This run uses the ASAP7 PDK with modified .lib files. The gates' delay, capacitance and power values were changed, so the results differ from those of the original ASAP7. The other PDK files (.lef, .gds, wire RC) are unchanged.

## src/rtl/hazard_scoreboard.sv

```systemverilog
// hazard_scoreboard: per-register outstanding-write counters driving the ID-stage stall (hazard) and issue_fire; optional WAW stall under `HAZARD_SB_WAW_CHECK_EN.
// Ports: clk, rst (sync, active-high); src/src_valid, dest, wb_en, issue_valid, freeze from ID;
// ret_valid/ret_dest from WB; kill_valid/kill_dest from flush; hazard, issue_fire, reg_busy, underflow_err out.
module hazard_scoreboard #(
  parameter int REG_AW  = 4,
  parameter int NUM_SRC = 2,
  parameter int CNT_W   = 2
) (
  input  logic                      clk,
  input  logic                      rst,
  input  logic [NUM_SRC*REG_AW-1:0] src,
  input  logic [NUM_SRC-1:0]        src_valid,
  input  logic [REG_AW-1:0]         dest,
  input  logic                      wb_en,
  input  logic                      issue_valid,
  input  logic                      freeze,
  input  logic                      ret_valid,
  input  logic [REG_AW-1:0]         ret_dest,
  input  logic                      kill_valid,
  input  logic [REG_AW-1:0]         kill_dest,
  output logic                      hazard,
  output logic                      issue_fire,
  output logic [2**REG_AW-1:0]      reg_busy,
  output logic                      underflow_err
);
  localparam int NUM_REGS = 2**REG_AW;
  localparam logic [CNT_W-1:0] CMAX = '1;
  logic [CNT_W-1:0] count [NUM_REGS];
  logic [CNT_W-1:0] count_nxt [NUM_REGS];
  logic [NUM_REGS-1:0] uf;
  logic raw, waw;
  always_comb begin
    raw = 1'b0;
    for (int i = 0; i < NUM_SRC; i++)
      if (src_valid[i] && count[src[i*REG_AW +: REG_AW]] != '0) raw = 1'b1;
`ifdef HAZARD_SB_WAW_CHECK_EN
    waw = wb_en && count[dest] != '0;
`else
    waw = wb_en && count[dest] == CMAX;
`endif
    hazard     = issue_valid && (raw || waw);
    issue_fire = issue_valid && !hazard && !freeze;
  end
  for (genvar r = 0; r < NUM_REGS; r++) begin : g_cnt
    logic [CNT_W:0] sum;
    logic [1:0] dec;
    assign sum = {1'b0, count[r]} + (CNT_W+1)'(issue_fire && wb_en && dest == REG_AW'(r));
    assign dec = 2'(ret_valid && ret_dest == REG_AW'(r)) + 2'(kill_valid && kill_dest == REG_AW'(r));
    // A decrement beyond what is outstanding clamps at zero and flags the error.
    assign uf[r] = (CNT_W+1)'(dec) > sum;
    assign count_nxt[r] = uf[r] ? '0 : CNT_W'(sum - (CNT_W+1)'(dec));
    assign reg_busy[r] = count[r] != '0;
  end
  always_ff @(posedge clk) begin
    if (rst) begin
      for (int r = 0; r < NUM_REGS; r++) count[r] <= '0;
      underflow_err <= 1'b0;
    end else begin
      for (int r = 0; r < NUM_REGS; r++) count[r] <= count_nxt[r];
      if (|uf) underflow_err <= 1'b1;
    end
  end
endmodule

```

## config.mk

```make
export PLATFORM = asap7
export DESIGN_NAME = hazard_scoreboard
export DESIGN_NICKNAME = d
export VERILOG_FILES = /design/src/rtl/hazard_scoreboard.sv
export SDC_FILE = /design/constraint.sdc
export NUM_CORES = 1
export LEC_CHECK = 0
export ABC_AREA = 0
export BUFFER_PORTS_ARGS = -buffer_cell BUFx2_ASAP7_75t_R
export CORE_ASPECT_RATIO = 1.75
export CORE_MARGIN = 1
export CORE_UTILIZATION = 50
export CORNER = TC
export DETAILED_ROUTE_END_ITERATION = 10
export MAX_ROUTING_LAYER = M5
export PLACE_DENSITY = 0.71
export SLEW_MARGIN = 25
export SYNTH_ARGS = -nofsm -noshare
export SYNTH_HDL_FRONTEND = slang
export SYNTH_SLANG_ARGS = --single-unit
export TC_NLDM_LIB_FILES = /design/modified/asap7sc7p5t_AO_RVT_TT_nldm_211120.lib /design/modified/asap7sc7p5t_INVBUF_RVT_TT_nldm_220122.lib /design/modified/asap7sc7p5t_OA_RVT_TT_nldm_211120.lib /design/modified/asap7sc7p5t_SIMPLE_RVT_TT_nldm_211120.lib /design/modified/asap7sc7p5t_SEQ_RVT_TT_nldm_220123.lib
```

## constraint.sdc

```tcl
# times in ps, capacitances in fF
create_clock -name clk -period 892 [get_ports clk]
set_input_delay 44.6 -clock clk [delete_from_list [all_inputs] [get_ports clk]]
set_output_delay 44.6 -clock clk [all_outputs]
set_load 1 [all_outputs]
```

## asap7_excerpts/config.mk

```make
# Some lines of asap7/config.mk
# A value set with ?= is a default, which the design's own settings replace.
export DONT_USE_CELLS          = *x1p*_ASAP7* *xp*_ASAP7*
export DONT_USE_CELLS          += SDF* ICG*
export IO_PLACER_H             ?= M4
export IO_PLACER_V             ?= M5
export MIN_ROUTING_LAYER       ?= M2
export MIN_CLK_ROUTING_LAYER   ?= M4
export MAX_ROUTING_LAYER       ?= M7
```

## asap7_excerpts/tech.lef

```lef
# Some lines of asap7/lef/asap7_tech_1x_201209.lef
LAYER M1
  TYPE ROUTING ;
  DIRECTION VERTICAL ;
  PITCH 0.036 ;
  WIDTH 0.018 ;
END M1
LAYER M2
  TYPE ROUTING ;
  DIRECTION HORIZONTAL ;
  WIDTH 0.018 ;
  PITCH 0.045 0.036 ;
END M2
LAYER M3
  TYPE ROUTING ;
  DIRECTION VERTICAL ;
  PITCH 0.036 ;
  WIDTH 0.018 ;
END M3
LAYER M4
  TYPE ROUTING ;
  DIRECTION HORIZONTAL ;
  PITCH 0.048 ;
  WIDTH 0.024 ;
END M4
LAYER M5
  TYPE ROUTING ;
  DIRECTION VERTICAL ;
  PITCH 0.048 ;
  WIDTH 0.024 ;
END M5
LAYER M6
  TYPE ROUTING ;
  DIRECTION HORIZONTAL ;
  PITCH 0.064 ;
  WIDTH 0.032 ;
END M6
LAYER M7
  TYPE ROUTING ;
  DIRECTION VERTICAL ;
  PITCH 0.064 ;
  WIDTH 0.032 ;
  TYPE ROUTING ;
  DIRECTION VERTICAL ;
END M7
# Some lines of asap7/lef/asap7sc7p5t_28_R_1x_220121a.lef
SITE asap7sc7p5t
  CLASS CORE ;
  SIZE 0.054 BY 0.270 ;
END asap7sc7p5t
```

## asap7_excerpts/setRC.tcl

```tcl
# Some lines of asap7/setRC.tcl
# Resistance in kohm and capacitance in fF, per um of wire. Final timing uses extracted values instead.
set_layer_rc -layer M2 -resistance 4.62311E-02 -capacitance 1.84542E-01
set_layer_rc -layer M3 -resistance 3.63251E-02 -capacitance 1.53955E-01
set_layer_rc -layer M4 -resistance 2.03083E-02 -capacitance 1.89434E-01
set_layer_rc -layer M5 -resistance 1.93005E-02 -capacitance 1.71593E-01
set_layer_rc -layer M6 -resistance 1.18619E-02 -capacitance 1.76146E-01
set_layer_rc -layer M7 -resistance 1.25311E-02 -capacitance 1.47030E-01
set_wire_rc -signal -resistance 3.23151E-02 -capacitance 1.73323E-01
set_wire_rc -clock -resistance 5.13971E-02 -capacitance 1.44549E-01
```

## asap7_excerpts/modified/cells.lib

```liberty
/* modified .lib: these are not the original PDK's values */
/* Excerpt of the modified library that the flow read. It holds, for a selection of cell families,
   the type with the most total area after synthesis (run 1). Some cells of the worst setup path
   after synthesis (run 1) are included. Delay tables are given for some arcs of that path, cut to
   the rows and columns near its slews and loads. The other tables are samples, cut to their first
   index points. All files have the units and conditions of the first. Other cells, attributes and
   tables are omitted. */
/* /design/modified/asap7sc7p5t_AO_RVT_TT_nldm_211120.lib (modified) */
library (asap7sc7p5t_AO_RVT_TT_nldm_211120) {
  delay_model : table_lookup;
  capacitive_load_unit (1,ff);
  leakage_power_unit : "1pW";
  time_unit : "1ps";
  voltage_unit : "1V";
  nom_voltage : 0.7;
  lu_table_template (delay_template_7x7_x1) {
    variable_1 : input_net_transition;
    variable_2 : total_output_net_capacitance;
  }
  cell (AOI21x1_ASAP7_75t_R) {
    area : 0.11664;
    leakage_power () {
      value : 137.116;
    }
    pin (Y) {
      direction : output;
      function : "(!A1 * !B) + (!A2 * !B)";
      timing () {
        related_pin : "A1";
        timing_sense : negative_unate;
        timing_type : combinational;
        cell_rise (delay_template_7x7_x1) {
          index_1 ("5, 10");
          index_2 ("0.36, 0.72");
          values ( \
            "12.9117, 15.3263", \
            "14.8825, 17.2742" \
          );
        }
      }
    }
    pin (A1) {
      direction : input;
      capacitance : 0.767639;
    }
    pin (A2) {
      direction : input;
      capacitance : 0.664669;
    }
    pin (B) {
      direction : input;
      capacitance : 0.782715;
    }
  }
}
/* /design/modified/asap7sc7p5t_INVBUF_RVT_TT_nldm_220122.lib (modified) */
library (asap7sc7p5t_INVBUF_RVT_TT_nldm_211120) {
  lu_table_template (delay_template_7x7_x1) {
    variable_1 : input_net_transition;
    variable_2 : total_output_net_capacitance;
  }
  cell (BUFx2_ASAP7_75t_R) {
    area : 0.0729;
    leakage_power () {
      value : 223.739;
    }
    pin (Y) {
      direction : output;
      function : "A";
    }
    pin (A) {
      direction : input;
      capacitance : 0.55565;
    }
  }
  cell (BUFx6f_ASAP7_75t_R) {
    area : 0.1458;
    pin (Y) {
      direction : output;
      function : "A";
      timing () {
        related_pin : "A";
        timing_sense : positive_unate;
        timing_type : combinational;
        cell_fall (delay_template_7x7_x1) {
          index_1 ("20, 40");
          index_2 ("2.88, 5.76");
          values ( \
            "29.7646, 32.8705", \
            "38.1832, 41.4432" \
          );
        }
      }
    }
    pin (A) {
      direction : input;
      capacitance : 1.25098;
    }
  }
  cell (INVx1_ASAP7_75t_R) {
    area : 0.04374;
    leakage_power () {
      value : 80.3193;
    }
    pin (Y) {
      direction : output;
      function : "!A";
      timing () {
        related_pin : "A";
        timing_sense : negative_unate;
        timing_type : combinational;
        cell_rise (delay_template_7x7_x1) {
          index_1 ("5, 10");
          index_2 ("0.72, 1.44");
          values ( \
            "10.7752, 15.3524", \
            "13.571, 18.1208" \
          );
        }
      }
    }
    pin (A) {
      direction : input;
      capacitance : 0.588932;
    }
  }
}
/* /design/modified/asap7sc7p5t_OA_RVT_TT_nldm_211120.lib (modified) */
library (asap7sc7p5t_OA_RVT_TT_nldm_211120) {
  lu_table_template (delay_template_7x7_x1) {
    variable_1 : input_net_transition;
    variable_2 : total_output_net_capacitance;
  }
  power_lut_template (power_template_7x7_x1) {
    variable_1 : input_transition_time;
    variable_2 : total_output_net_capacitance;
  }
  cell (OA211x2_ASAP7_75t_R) {
    area : 0.11664;
    leakage_power () {
      value : 167.953;
    }
    pin (Y) {
      direction : output;
      function : "(A1 * B * C) + (A2 * B * C)";
      internal_power () {
        related_pin : "C";
        when : "(!A1 * A2 * B)";
        rise_power (power_template_7x7_x1) {
          index_1 ("5, 10, 20");
          index_2 ("1.44, 2.88, 5.76");
          values ( \
            "0.213468, 0.220479, 0.229438", \
            "0.211232, 0.218402, 0.227976", \
            "0.209639, 0.216259, 0.225258" \
          );
        }
      }
    }
    pin (A1) {
      direction : input;
      capacitance : 0.400235;
    }
    pin (A2) {
      direction : input;
      capacitance : 0.423865;
    }
    pin (B) {
      direction : input;
      capacitance : 0.322926;
    }
    pin (C) {
      direction : input;
      capacitance : 0.331652;
    }
  }
  cell (OA31x2_ASAP7_75t_R) {
    area : 0.2187;
    pin (Y) {
      direction : output;
      function : "(A1 * B1) + (A2 * B1) + (A3 * B1)";
      timing () {
        related_pin : "A1";
        timing_sense : positive_unate;
        timing_type : combinational;
        cell_fall (delay_template_7x7_x1) {
          index_1 ("10, 20");
          index_2 ("1.44, 2.88, 5.76");
          values ( \
            "37.0371, 42.1747, 50.6054", \
            "39.982, 45.1043, 53.5412" \
          );
        }
      }
    }
    pin (A1) {
      direction : input;
      capacitance : 0.72304;
    }
    pin (A2) {
      direction : input;
      capacitance : 0.72678;
    }
    pin (A3) {
      direction : input;
      capacitance : 0.872185;
    }
    pin (B1) {
      direction : input;
      capacitance : 0.411476;
    }
  }
}
/* /design/modified/asap7sc7p5t_SIMPLE_RVT_TT_nldm_211120.lib (modified) */
library (asap7sc7p5t_SIMPLE_RVT_TT_nldm_211120) {
  lu_table_template (delay_template_7x7_x1) {
    variable_1 : input_net_transition;
    variable_2 : total_output_net_capacitance;
  }
  power_lut_template (power_template_7x7_x1) {
    variable_1 : input_transition_time;
    variable_2 : total_output_net_capacitance;
  }
  cell (AND2x2_ASAP7_75t_R) {
    area : 0.08748;
    leakage_power () {
      value : 230.67;
    }
    pin (Y) {
      direction : output;
      function : "(A * B)";
    }
    pin (A) {
      direction : input;
      capacitance : 0.362494;
    }
    pin (B) {
      direction : input;
      capacitance : 0.394741;
    }
  }
  cell (AND4x1_ASAP7_75t_R) {
    area : 0.10206;
    pin (Y) {
      direction : output;
      function : "(A * B * C * D)";
      timing () {
        related_pin : "B";
        timing_sense : positive_unate;
        timing_type : combinational;
        cell_fall (delay_template_7x7_x1) {
          index_1 ("10, 20");
          index_2 ("0.72, 1.44, 2.88");
          values ( \
            "24.9144, 28.9459, 36.2921", \
            "30.0546, 34.0881, 41.4144" \
          );
        }
      }
    }
    pin (A) {
      direction : input;
      capacitance : 0.445965;
    }
    pin (B) {
      direction : input;
      capacitance : 0.414391;
    }
    pin (C) {
      direction : input;
      capacitance : 0.411978;
    }
    pin (D) {
      direction : input;
      capacitance : 0.425834;
    }
  }
  cell (NAND2x1_ASAP7_75t_R) {
    area : 0.08748;
    leakage_power () {
      value : 124.993;
    }
    pin (Y) {
      direction : output;
      function : "(!A) + (!B)";
    }
    pin (A) {
      direction : input;
      capacitance : 0.871361;
    }
    pin (B) {
      direction : input;
      capacitance : 0.871491;
    }
  }
  cell (NAND2x2_ASAP7_75t_R) {
    area : 0.1458;
    pin (Y) {
      direction : output;
      function : "(!A) + (!B)";
      timing () {
        related_pin : "B";
        timing_sense : negative_unate;
        timing_type : combinational;
        cell_fall (delay_template_7x7_x1) {
          index_1 ("20, 40, 80");
          index_2 ("1.44, 2.88");
          values ( \
            "16.3794, 20.9739", \
            "20.606, 26.9648", \
            "25.5763, 34.0699" \
          );
        }
      }
    }
    pin (A) {
      direction : input;
      capacitance : 1.6914;
    }
    pin (B) {
      direction : input;
      capacitance : 1.79478;
    }
  }
  cell (NOR2x1_ASAP7_75t_R) {
    area : 0.08748;
    leakage_power () {
      value : 126.377;
    }
    pin (Y) {
      direction : output;
      function : "(!A * !B)";
      timing () {
        related_pin : "A";
        timing_sense : negative_unate;
        timing_type : combinational;
        cell_rise (delay_template_7x7_x1) {
          index_1 ("5, 10, 20");
          index_2 ("0.72, 1.44, 2.88");
          values ( \
            "12.155, 15.8294, 23.068", \
            "14.1242, 17.8276, 25.1039", \
            "17.2507, 21.3716, 28.687" \
          );
        }
      }
    }
    pin (A) {
      direction : input;
      capacitance : 0.871183;
    }
    pin (B) {
      direction : input;
      capacitance : 0.884947;
    }
  }
  cell (OR3x1_ASAP7_75t_R) {
    area : 0.08748;
    leakage_power () {
      value : 122.495;
    }
    pin (Y) {
      direction : output;
      function : "(A) + (B) + (C)";
    }
    pin (A) {
      direction : input;
      capacitance : 0.538273;
    }
    pin (B) {
      direction : input;
      capacitance : 0.503286;
    }
    pin (C) {
      direction : input;
      capacitance : 0.503547;
    }
  }
  cell (OR4x2_ASAP7_75t_R) {
    area : 0.11664;
    pin (Y) {
      direction : output;
      function : "(A) + (B) + (C) + (D)";
      timing () {
        related_pin : "B";
        timing_sense : positive_unate;
        timing_type : combinational;
        cell_fall (delay_template_7x7_x1) {
          index_1 ("5, 10, 20, 40");
          index_2 ("2.88, 5.76");
          values ( \
            "49.7363, 57.4408", \
            "50.8424, 58.5255", \
            "53.0727, 60.777", \
            "57.9667, 65.7029" \
          );
        }
      }
    }
    pin (A) {
      direction : input;
      capacitance : 0.540769;
    }
    pin (B) {
      direction : input;
      capacitance : 0.501935;
    }
    pin (C) {
      direction : input;
      capacitance : 0.498975;
    }
    pin (D) {
      direction : input;
      capacitance : 0.514822;
    }
  }
  cell (XNOR2x2_ASAP7_75t_R) {
    area : 0.16038;
    leakage_power () {
      value : 269.652;
    }
    pin (Y) {
      direction : output;
      function : "(A * B) + (!A * !B)";
      timing () {
        related_pin : "A";
        timing_sense : positive_unate;
        timing_type : combinational;
        when : "B";
        cell_rise (delay_template_7x7_x1) {
          index_1 ("5, 10");
          index_2 ("1.44, 2.88, 5.76");
          values ( \
            "23.9082, 27.943, 34.8722", \
            "25.1688, 29.2031, 36.1336" \
          );
        }
      }
      internal_power () {
        related_pin : "B";
        when : "!A";
        rise_power (power_template_7x7_x1) {
          index_1 ("5, 10");
          index_2 ("1.44, 2.88, 5.76");
          values ( \
            "0.568042, 0.577134, 0.586068", \
            "0.563449, 0.572164, 0.580771" \
          );
        }
      }
    }
    pin (A) {
      direction : input;
      capacitance : 0.719765;
    }
    pin (B) {
      direction : input;
      capacitance : 0.695858;
    }
  }
}
/* /design/modified/asap7sc7p5t_SEQ_RVT_TT_nldm_220123.lib (modified) */
library (asap7sc7p5t_SEQ_RVT_TT_nldm_220123) {
  lu_table_template (delay_template_7x7) {
    variable_1 : input_net_transition;
    variable_2 : total_output_net_capacitance;
  }
  power_lut_template (passive_power_template_7x1) {
    variable_1 : input_transition_time;
  }
  cell (DFFHQNx1_ASAP7_75t_R) {
    area : 0.2916;
    leakage_power () {
      value : 264.198;
    }
    pin (QN) {
      direction : output;
      function : "IQN";
      timing () {
        related_pin : "CLK";
        timing_sense : non_unate;
        timing_type : rising_edge;
        cell_rise (delay_template_7x7) {
          index_1 ("5, 10");
          index_2 ("2.88, 5.76");
          values ( \
            "71.0369, 86.873", \
            "73.0991, 88.933" \
          );
        }
      }
    }
    pin (CLK) {
      direction : input;
      capacitance : 0.498473;
      internal_power () {
        when : "(!D * !QN)";
        fall_power (passive_power_template_7x1) {
          index_1 ("5, 10");
          values ( \
            "0.510715, 0.50766" \
          );
        }
      }
    }
    pin (D) {
      direction : input;
      capacitance : 0.586763;
    }
    ff (IQN,IQNN) {
      clocked_on : "CLK";
      next_state : "!D";
    }
  }
}
```

(results with the modified .lib)
Word level (Yosys, flattened, before mapping). Memories as Yosys holds them, arrays and structs flattened. Index checks and enable logic that the tools add are counted.

Register bits after elaboration: 1. RAM bits: 32. Input port bits: 29. Output and inout bits: 19. Logic and storage cells: 245. Memories kept: 1.

$add $sub $neg: 48. Magnitude comparators: 16. Equality and inequality tests: 46. Mux-type cells: 37. Bitwise operators: 16. Reduce and logical (&&, ||, !) cells: 80.

Memory list: count (depth 16, bits a word 2, rd ports 19, clocked after Yosys merged registers in 0, wr ports 16, line 28) `logic [CNT_W-1:0] count [NUM_REGS];`.

Operator list (count): $eq 4x4->1 const B (24); $mux 2 (32); $logic_and 1x1->1 (55); $add 2x1->3 (16); $eq 4x3->1 const B (12); $gt 2x3->1 (16); $reduce_bool 2->1 (18); $add 1x1->2 (16); $sub 2x2->2 (16); $eq 4x2->1 const B (6); $or 1x1->1 (16); $reduce_or 16->1 (1); $eq 4x1->1 const B (3); $logic_not 4->1 (3); $mux 1 (5); $eq 2x2->1 const B (1); $logic_not 1->1 (2); $logic_or 1x1->1 (1).

Logic depth before layout (Yosys ltp). Gate-level depths: netlist (run 1). An unclocked memory read counts as a cell.

Word-level depth: 16. Depth in mapped cells: 13. Depth with buffers taken out: 11.

Least setup slack after synthesis (run 1). No wires, ideal clock.

Path kind: reg-to-reg. Start: memory count[10][1]. End: register underflow_err. Setup time: 9.0 ps. Arrival: 572.1 ps. Data required time: 883.0 ps. Path slack: 311.0 ps. Cell stages (with the launch flop): 13. Buffers on the path: 1. Period minus slack after synthesis: 581.0 ps. Path through: DFFHQNx1 > NAND2x2 > OR2x2 > OA211x2 > OA33x2 > AND4x1 > OR4x2 > BUFx6f > OR4x2 > OA21x2 > OA21x2 > OR5x1 > OA31x2.

RTL lines: start, declared (line 28); end signal, assigned (line 57) `underflow_err <= 1'b0;`; end signal, assigned (line 60) `if (|uf) underflow_err <= 1'b1;`; end, declared (line 24) `output logic underflow_err`.

Cells and area after synthesis (run 1), for the excerpt's cell types.
Instances and area: DFFHQNx1 (count 33, total area 9.623 µm²); XNOR2x2 (count 29, total area 4.651 µm²); OA211x2 (count 39, total area 4.549 µm²); OR3x1 (count 49, total area 4.287 µm²); AND2x2 (count 44, total area 3.849 µm²); NAND2x1 (count 44, total area 3.849 µm²); INVx1 (count 66, total area 2.887 µm²); AOI21x1 (count 14, total area 1.633 µm²); BUFx2 (count 15, total area 1.094 µm²); AND4x1 (count 7, total area 0.714 µm²); NOR2x1 (count 8, total area 0.700 µm²); BUFx6f (count 3, total area 0.437 µm²); NAND2x2 (count 2, total area 0.292 µm²); OR4x2 (count 2, total area 0.233 µm²); OA31x2 (count 1, total area 0.219 µm²); types not in the excerpt (17) (count 161, total area 17.511 µm²); total (count 517, total area 56.527 µm²).

Cell delays on the worst setup path before layout (run 1). No wires, ideal clock.

Path kind: reg-to-reg. Clock arrival at the launching flip-flop: 0.0 ps.

Arc by arc: DFFHQNx1 (timing arc CLK to QN, edge in and out rise to rise, input slew 0.0 ps, output load 4.36 fF, cell delay 77.1 ps, output arrival 77.1 ps); NAND2x2 (timing arc B to Y, edge in and out rise to fall, input slew 58.6 ps, output load 2.85 fF, cell delay 30.1 ps, output arrival 107.2 ps); OR2x2 (timing arc B to Y, edge in and out fall to fall, input slew 36.0 ps, output load 0.32 fF, cell delay 30.6 ps, output arrival 137.8 ps); OA211x2 (timing arc B to Y, edge in and out fall to fall, input slew 8.6 ps, output load 0.42 fF, cell delay 48.6 ps, output arrival 186.3 ps); OA33x2 (timing arc A1 to Y, edge in and out fall to fall, input slew 17.5 ps, output load 0.41 fF, cell delay 58.7 ps, output arrival 245.1 ps); AND4x1 (timing arc B to Y, edge in and out fall to fall, input slew 19.1 ps, output load 0.50 fF, cell delay 28.4 ps, output arrival 273.4 ps); OR4x2 (timing arc B to Y, edge in and out fall to fall, input slew 10.9 ps, output load 4.99 fF, cell delay 56.7 ps, output arrival 330.1 ps); BUFx6f (timing arc A to Y, edge in and out fall to fall, input slew 31.1 ps, output load 5.11 fF, cell delay 36.9 ps, output arrival 367.0 ps); OR4x2 (timing arc B to Y, edge in and out fall to fall, input slew 15.7 ps, output load 3.13 fF, cell delay 52.8 ps, output arrival 419.8 ps); OA21x2 (timing arc B to Y, edge in and out fall to fall, input slew 24.4 ps, output load 0.48 fF, cell delay 31.4 ps, output arrival 451.2 ps); OA21x2 (timing arc A2 to Y, edge in and out fall to fall, input slew 12.0 ps, output load 0.96 fF, cell delay 35.7 ps, output arrival 486.8 ps); OR5x1 (timing arc E to Y, edge in and out fall to fall, input slew 14.2 ps, output load 0.72 fF, cell delay 49.2 ps, output arrival 536.1 ps); OA31x2 (timing arc A1 to Y, edge in and out fall to fall, input slew 16.8 ps, output load 0.58 fF, cell delay 36.0 ps, output arrival 572.1 ps).

Arrival: 572.1 ps. Data required time: 883.0 ps. Path slack: 311.0 ps.

(results with the modified .lib)
==> flow_metrics.tcl, run 1 <==
set metrics [dict create \
    overflow 0 \
    drtIter0Drc 118 \
    rsz0062_at_grt "no" \
    tritoncts "built" \
    holdPathStages 4 \
    drc 0 \
    synthTopCellsByCount "INVx1, OR3x1, AND2x2, NAND2x1, OA211x2" \
    ys.flop_type "DFFHQNx1" \
    place.gp.congestion 0.677 \
    synth_top_cell_area_share 0.170 \
    holdCritPathClass "input port to flip-flop" \
    r2r-end "underflow_err" \
    ff2ff_path_depth 11 \
    p_per_area_nw_per_um2 1730 \
    numCtsBuffers 5 \
    grt_start_max_net_pins 41 \
    peakVddDrop_mv 0.679 \
    postLayoutCoreUtil 0.565 \
    setup_viol 0 \
    dp_slack_ps 192 \
    first_pass_iters 4 \
    ys_types 32 \
    post-cts-setup-buffers 0 \
    synth_area_leaders "DFFHQNx1, XNOR2x2, OA211x2, OR3x1, AND2x2" \
    cts_buffer_depth 2 \
    cts_sinks 33 \
    htreeDepth 2 \
    avgSynthCellArea_um2 0.109 \
    first_global_vias 4501 \
    cts_resized 0 \
    holdBufCountCts 0 \
    outcome "finished, final reports clean" \
    clkLatencyLatePin_ps 82 \
    fmax_ghz 1.55 \
    die_area_um2 161 \
    drtAntennaViolNets 0 \
    yosysTopAreaCell "DFFHQNx1" \
    async_flop_share 0 \
    syn_to_final_growth_pct 10.1 \
    min_period_ps 644 \
    worst_pin_slew_ps 194 \
    yosys_register_bits 33 \
    startpoint_type "flip-flop" \
    cap_violations 0 \
    hp-start "ret_dest[3]" \
    grtUsageTotal 0.137 \
    synth_area_um2 56.5 \
    end_kind "flip-flop" \
    yosysWarnings 1 \
    worstSetupPathType "flip-flop to flip-flop" \
    clk_pin_slew_ps 34 \
    required_ps 974 \
    synth.most_common_cell "INVx1" \
    total_power_uw 107 \
    period_share 0.722 \
    tns_ps 0 \
    power.leakage_nw 75.8 \
    wire_per_inst_um 2.13 \
    grt_pass1_wl_mm 2.16 \
    syn-num-nets 546 \
    final_net_count 582 \
    core_um2 110 \
    avgViaCountPerCell 7.21 \
    timing.hold.ws_ps 36.1 \
    netlist_instances 517 \
    hold_end "count[0][1]" \
    max_slew_margin 0.393 \
    hold_violations 0 \
    slew_violations 0 \
    fin_skew_ps 5.68 \
    dieWidth_um 10.0 \
    port_buffers 47 \
    dp_hpwl_mm 1.17 \
    nFillCells 685 \
    critical_path_peak_fanout 27 \
    drive_gt1_frac 0.437 \
    totalWireLength_mm 1.40 \
    setup_ws_ps 248 \
    diodes 0 \
    r2r_start "count[10][1]" \
    root_buffer "BUFx4" \
    die_h_um 16.1 \
    row_count 51 \
    seq_area_frac_synth 0.170 \
    io_pins 48 \
    num_vias 4727 \
    arrival_ps 726 \
    reg2reg_slack_ps 248 \
    start_util 0.514 \
]
critical path: stages (launching register included):
cell      delay [ps]
DFFHQNx1          96
NAND2x2           33
OR2x2             32
OA211x2           50
OA33x2            60
AND4x1            31
OR4x2             83
OR5x1             73
AO21x1            43
AO32x1            54
OR5x1             45
OA31x2            38
sequential cells by signal, indices dropped and copies added (netlist names):
register,count
count,32
underflow_err,1
metal layers:
metal	track usage	share of wire	wire length, µm
M2	0.193	0.31	438
M3	0.261	0.58	818
M4	0.0130	0.069	96
M5	0.0313	0.032	45
M6	-	0	0
M7	-	0	0
logic make-up (layout without fill, tap and decap cells):
logic type / Yosys count / in the layout / share of synthesized area
AO/OA/AOI/OAI: 114 / 114 / 0.237
XOR/XNOR: 44 / 44 / 0.125
buffers and inverters: 85 / 122 / 0.0792
flip-flops: 33 / 33 / 0.170
AND/OR/NAND/NOR: 241 / 241 / 0.389
where the power goes:
group	internal, mW	switching, mW
clock	0.0121	0.0169
sequential	0.0400	0.00145
combinational	0.0203	0.0166
total	0.0724	0.0349
cell type report:
class,instances,area (µm²),area share
Clock buffer,7,0.744,0.0120
Clock inverter,1,0.0729,0.00117
Inverter,67,2.95,0.0473
Multi-Input combinational cell,399,42.4,0.682
Sequential cell,33,9.62,0.155
Tap cell,102,2.97,0.0478
Timing Repair Buffer,47,3.43,0.0551
placed cells by master, fill, tap and decap left out, drive strengths merged, types with 3 or more instances in the layout:
master / count
INV: 68
BUF: 54
OR3: 49
NAND2: 46
AND2: 44
OA211: 39
DFFHQN: 33
OR2: 31
XNOR2: 29
AND3: 27
OR4: 18
OA21: 16
AO21: 16
XOR2: 15
AOI21: 14
OR5: 9
NOR2: 8
AND4: 7
AO221: 5
OAI21: 4
AO32: 4
OA22: 4
AOI211: 4
OA33: 3
worst max path at each step:
stage,start,to,slack [ps],cells past startpoint
after floorplan,count[10][1],underflow_err,311,12
after global placement,dest[0],underflow_err,199,11
after detailed placement,dest[1],underflow_err,192,11
after CTS,count[10][1],underflow_err,253,11
after global routing,count[10][1],underflow_err,235,11
final,count[10][1],underflow_err,248,11
per-stage QoR:
step	std cells	instance area [µm²]
after floorplan	517	56.5
after global placement	648	61.4
after detailed placement	648	61.4
after CTS	656	62.2
after global routing	656	62.2
final	656	62.2
Power figures use the tool's default switching activity.
==> inputs of run 2 (changes only) <==
Clock period 892 ps to 634 ps, I/O delays scaled along.
(results with the modified .lib)
==> flow_metrics.tcl, run 2 (synthesis gave the netlist of run 1 again) <==
set metrics [dict create \
    timing.hold.ws_ps 27.4 \
    cp_num_cells 12 \
    slew_violations 0 \
    holdPathStages 4 \
    grt_pass1_wl_mm 2.15 \
    final_net_count 603 \
    largest_register_ff_count 32 \
    min_period_ps 618 \
    regMostFlops "count" \
    holdCritPathClass "input port to flip-flop" \
    syn_to_final_growth_pct 13.4 \
    fin_area_um2 64.1 \
    clk_pin_slew_ps 29 \
    htreeDepth 2 \
    wire_per_inst_um 2.09 \
    arrival_ps 696 \
    die_area_um2 161 \
    grtUsageTotal 0.136 \
    cts_sinks 33 \
    worstSetupPathType "flip-flop to flip-flop" \
    final_cell_mix "INVx1, OR3x1, BUFx2, NAND2x1, AND2x2" \
    clkLatencyLatePin_ps 81 \
    p_per_area_nw_per_um2 2360 \
    root_buffer "BUFx4" \
    cap_violations 0 \
    cpMostUsedCell "OA211x2" \
    num_vias 4874 \
    dp_hpwl_mm 1.17 \
    outcome "finished, final reports clean" \
    drive_gt1_frac 0.455 \
    max_slew_margin 0.419 \
    startpoint_type "flip-flop" \
    holdBufCountCts 0 \
    end_kind "flip-flop" \
    totalWireLength_mm 1.41 \
    overflow 0 \
    dieWidth_um 10.0 \
    fin_skew_ps 4.55 \
    fmax_ghz 1.62 \
    setup_viol 0 \
    largestRegisters "count: 32 flops, underflow_err: 1 flops" \
    drtIter0Drc 115 \
    grt_start_max_net_pins 32 \
    tns_ps 0 \
    dpl_cell_area_um2 63.1 \
    die_h_um 16.1 \
    tritoncts "built" \
    nFillCells 656 \
    rsz0062_at_grt "no" \
    ff2ff_path_depth 12 \
    layout_commonest_cell "INVx1" \
    critical_path_peak_fanout 8 \
    row_count 51 \
    cp_num_buf_inv 2 \
    worst_pin_slew_ps 186 \
    diodes 0 \
    io_pins 48 \
    cts_buffer_depth 2 \
    first_global_vias 4629 \
    avgViaCountPerCell 7.21 \
    core_um2 110 \
    drt-m2-wl_um 452 \
    highest-signal-layer "M5" \
    numCtsBuffers 5 \
    wl_m3_um 804 \
    regArea_um2 9.62 \
    place.gp.congestion 0.673 \
    peakVddDrop_mv 0.740 \
    required_ps 712 \
    dr_wl_m4_um 104 \
    port_buffers 47 \
    drc 0 \
    period_share 0.974 \
    drtAntennaViolNets 0 \
    multiInputGateArea_um2 42.5 \
    total_power_uw 151 \
    crit_path_max_incr_delay_ps 78 \
    cp_top_family "compound AO/OA/AOI/OAI gates" \
    worstPathCellList "BUFx3, NAND2x1, OA211x2, OA33x2, OA211x2, OR4x2, BUFx4f, OR2x2, OR4x1, AO32x1, OR5x1, OA31x2" \
    slowest_stage "DFFHQNx1" \
    hold_violations 0 \
    start_util 0.514 \
    power.leakage_nw 81.5 \
    first_pass_iters 4 \
]
## run 2: changes by cell type in the layout (fill, tap and decap cells not counted)
cell	delta
BUFx3	+17
BUFx2	+1
INVx3	-1
BUFx6f	+2
OR4x1	+1
## run 2: layout make-up
class	instances	share of cell area
Timing Repair Buffer	67	0.0830
Multi-Input combinational cell	400	0.664
Inverter	67	0.0460
Clock buffer	7	0.0109
Sequential cell	33	0.150
Tap cell	102	0.0464
## run 2: path summary, 6_finish.rpt
kind | slack, ps | end | start
min reg2reg | 83 | count[8][1] | count[8][0]
min | 27 | count[4][1] | ret_dest[3]
max reg2reg | 16 | underflow_err | count[9][1]
max | 16 | underflow_err | count[9][1]
## run 2: metal layers
layer | GRT usage | up-vias
M1 | - | 1929
M2 | 0.192 | 2638
M3 | 0.255 | 276
M4 | 0.0151 | 31
M5 | 0.0336 | 0
M6 | - | 0
M7 | - | -
## run 2: power by group
part	switching, mW	internal (mW)	leakage (nW)	total [mW]
combinational	0.0249	0.0306	71.8	0.0555
clock	0.0225	0.0154	1.31	0.0379
sequential	0.00163	0.0563	8.34	0.0580
total	0.0490	0.102	81.5	0.151
## run 2: metrics by stage
stage,setup WS (ps),cells,util
3_3_place_gp,12.1,666,0.573
3_5_place_dp,9.30,666,0.573
5_1_grt,6.34,676,0.582
4_1_cts,8.74,673,0.580
2_1_floorplan,53.0,517,-
6_report,16.2,676,0.582
## run 2: what timing repair did
action,CTS,global route
resized for setup,0,1
setup buffers,0,2
setup endpoints to repair,0,1
## run 2: tightest hold or removal path: stages
cell and delay (ps):
BUFx2 29, OR3x1 21, XOR2x2 27, AOI21x1 17
==> inputs of run 3 (changes only) <==
Settings changed: HOLD_SLACK_MARGIN set to 2.0, RECOVER_POWER set to 100, SKIP_LAST_GASP set to 1.
(results with the modified .lib)
==> flow_metrics.tcl, run 3 (synthesis gave the netlist of run 1 again) <==
set metrics [dict create \
    outcome "finished, final reports clean" \
    end_kind "flip-flop" \
    r2r_start "count[11][0]" \
    p_per_area_nw_per_um2 2360 \
    rsz0062_at_grt "no" \
    io_pins 48 \
    peakVddDrop_mv 0.747 \
    diodes 0 \
    setup_viol 0 \
    numCtsBuffers 5 \
    syn_to_final_growth_pct 13.1 \
    dp_slack_ps 9.30 \
    core_um2 110 \
    max_slew_margin 0.421 \
    arrival_ps 700 \
    layout_commonest_cell "INVx1" \
    hold_violations 0 \
    crit_path_max_incr_delay_ps 81 \
    multiInputGateArea_um2 42.5 \
    setup_ws_ps 13.6 \
    worst_pin_slew_ps 185 \
    grt_pass1_wl_mm 2.15 \
    cap_violations 0 \
    nFillCells 662 \
    largest_register_ff_count 32 \
    drive_gt1_frac 0.451 \
    grt_start_max_net_pins 32 \
    holdPathStages 4 \
    final_cell_mix "INVx1, BUFx2, OR3x1, NAND2x1, AND2x2" \
    grtUsageTotal 0.136 \
    drtIter0Drc 122 \
    root_buffer "BUFx4" \
    critical_path_peak_fanout 8 \
    first_global_vias 4629 \
    total_power_uw 151 \
    num_vias 4854 \
    start_util 0.514 \
    place.gp.congestion 0.673 \
    totalWireLength_mm 1.41 \
    largestRegisters "count: 32 flops, underflow_err: 1 flops" \
    regArea_um2 9.62 \
    required_ps 714 \
    slew_violations 0 \
    cts_sinks 33 \
    htreeDepth 2 \
    drc 0 \
    die_h_um 16.1 \
    drtAntennaViolNets 0 \
    worstSetupPathType "flip-flop to flip-flop" \
    reg2reg_slack_ps 14 \
    cp_top_family "compound AO/OA/AOI/OAI gates" \
    cp_num_buf_inv 2 \
    holdCritPathClass "input port to flip-flop" \
    slowest_stage "DFFHQNx1" \
    wl_m3_um 805 \
    port_buffers 47 \
    fin_area_um2 63.9 \
    regMostFlops "count" \
    r2r-end "underflow_err" \
    tritoncts "built" \
    fmax_ghz 1.61 \
    worstPathCellList "AND2x2, INVx1, OA211x2, OA33x2, AND4x1, OR4x2, BUFx2, OA22x2, OA21x2, OR2x2, OR5x1, OA31x2" \
    first_pass_iters 4 \
    hp-start "ret_dest[3]" \
    startpoint_type "flip-flop" \
    clk_pin_slew_ps 30 \
    avgViaCountPerCell 7.18 \
    cts_buffer_depth 2 \
    die_area_um2 161 \
    dieWidth_um 10.0 \
    overflow 0 \
    dr_wl_m4_um 104 \
    ff2ff_path_depth 12 \
    row_count 51 \
    min_period_ps 620 \
    final_net_count 603 \
    drt-m2-wl_um 447 \
    hold_end "count[4][1]" \
    fin_skew_ps 4.06 \
    dpl_cell_area_um2 63.1 \
    power.leakage_nw 80.8 \
    period_share 0.978 \
    dp_hpwl_mm 1.17 \
    wire_per_inst_um 2.08 \
    clkLatencyLatePin_ps 81 \
    tns_ps 0 \
]
-- run 3: cell types whose count changed in the layout (fill, tap and decap cells not counted) --
| cell | before | now |
|---|---|---|
| NAND2x1 | 44 | 45 |
| NAND2x2 | 2 | 1 |
| BUFx2 | 48 | 53 |
| BUFx3 | 17 | 12 |
| INVx1 | 66 | 67 |
| INVx2 | 1 | 0 |
-- run 3: worst reg2reg max path: cells and delay by family, from the launching register on --
kind                   cells  stage delay, ps
buffers and inverters      2              77
flip-flops                 1              81
AND/OR/NAND/NOR            5             228
AO/OA/AOI/OAI              5             234
-- run 3: layout make-up --
cell class,count,area share
Timing Repair Buffer,67,0.0821
Sequential cell,33,0.150
Inverter,67,0.0458
Tap cell,102,0.0465
Clock buffer,7,0.0109
Multi-Input combinational cell,400,0.664
-- run 3: power breakdown --
part           internal (mW)  leakage [nW]  total (mW)  switching [mW]
sequential            0.0563          8.34      0.0579         0.00162
clock                 0.0154          1.31      0.0378          0.0223
combinational         0.0304          71.2      0.0552          0.0248
total                  0.102          80.8       0.151          0.0488
-- run 3: metal layers --
layer  vias to the layer above  track usage  share of wire
M5                           0       0.0336          0.035
M4                          29       0.0151          0.074
M7                           -            -              0
M2                        2627        0.192           0.32
M1                        1929            -              -
M6                           0            -              0
M3                         269        0.255           0.57
-- run 3: how the worst max path moves through the flow --
| stage | startpoint | end | slack [ps] | depth (start not counted) |
|---|---|---|---|---|
| after detailed placement | dest[0] | underflow_err | 9 | 13 |
| final | count[11][0] | underflow_err | 14 | 12 |
| after CTS | count[9][1] | underflow_err | 9 | 12 |
| after global routing | count[11][0] | underflow_err | 5 | 12 |
| after floorplan | count[10][1] | underflow_err | 53 | 12 |
| after global placement | dest[0] | underflow_err | 12 | 13 |
-- run 3: timing repair --
action | 4_1_cts | 5_1_grt
endpoints found under the hold margin | 0 | 0
endpoints found under the setup margin | 0 | 1
hold buffers | 0 | 0
gates resized for setup | 0 | 1
setup buffers | 0 | 2
-- run 3: metrics by stage --
| stage | hold slack, ps | utilization | instances |
|---|---|---|---|
| 2_1_floorplan | 73.0 | - | 517 |
| 3_3_place_gp | 83.1 | 0.573 | 666 |
| 3_5_place_dp | 83.3 | 0.573 | 666 |
| 4_1_cts | 26.5 | 0.580 | 673 |
| 5_1_grt | 28.9 | 0.581 | 676 |
| 6_report | 27.0 | 0.581 | 676 |
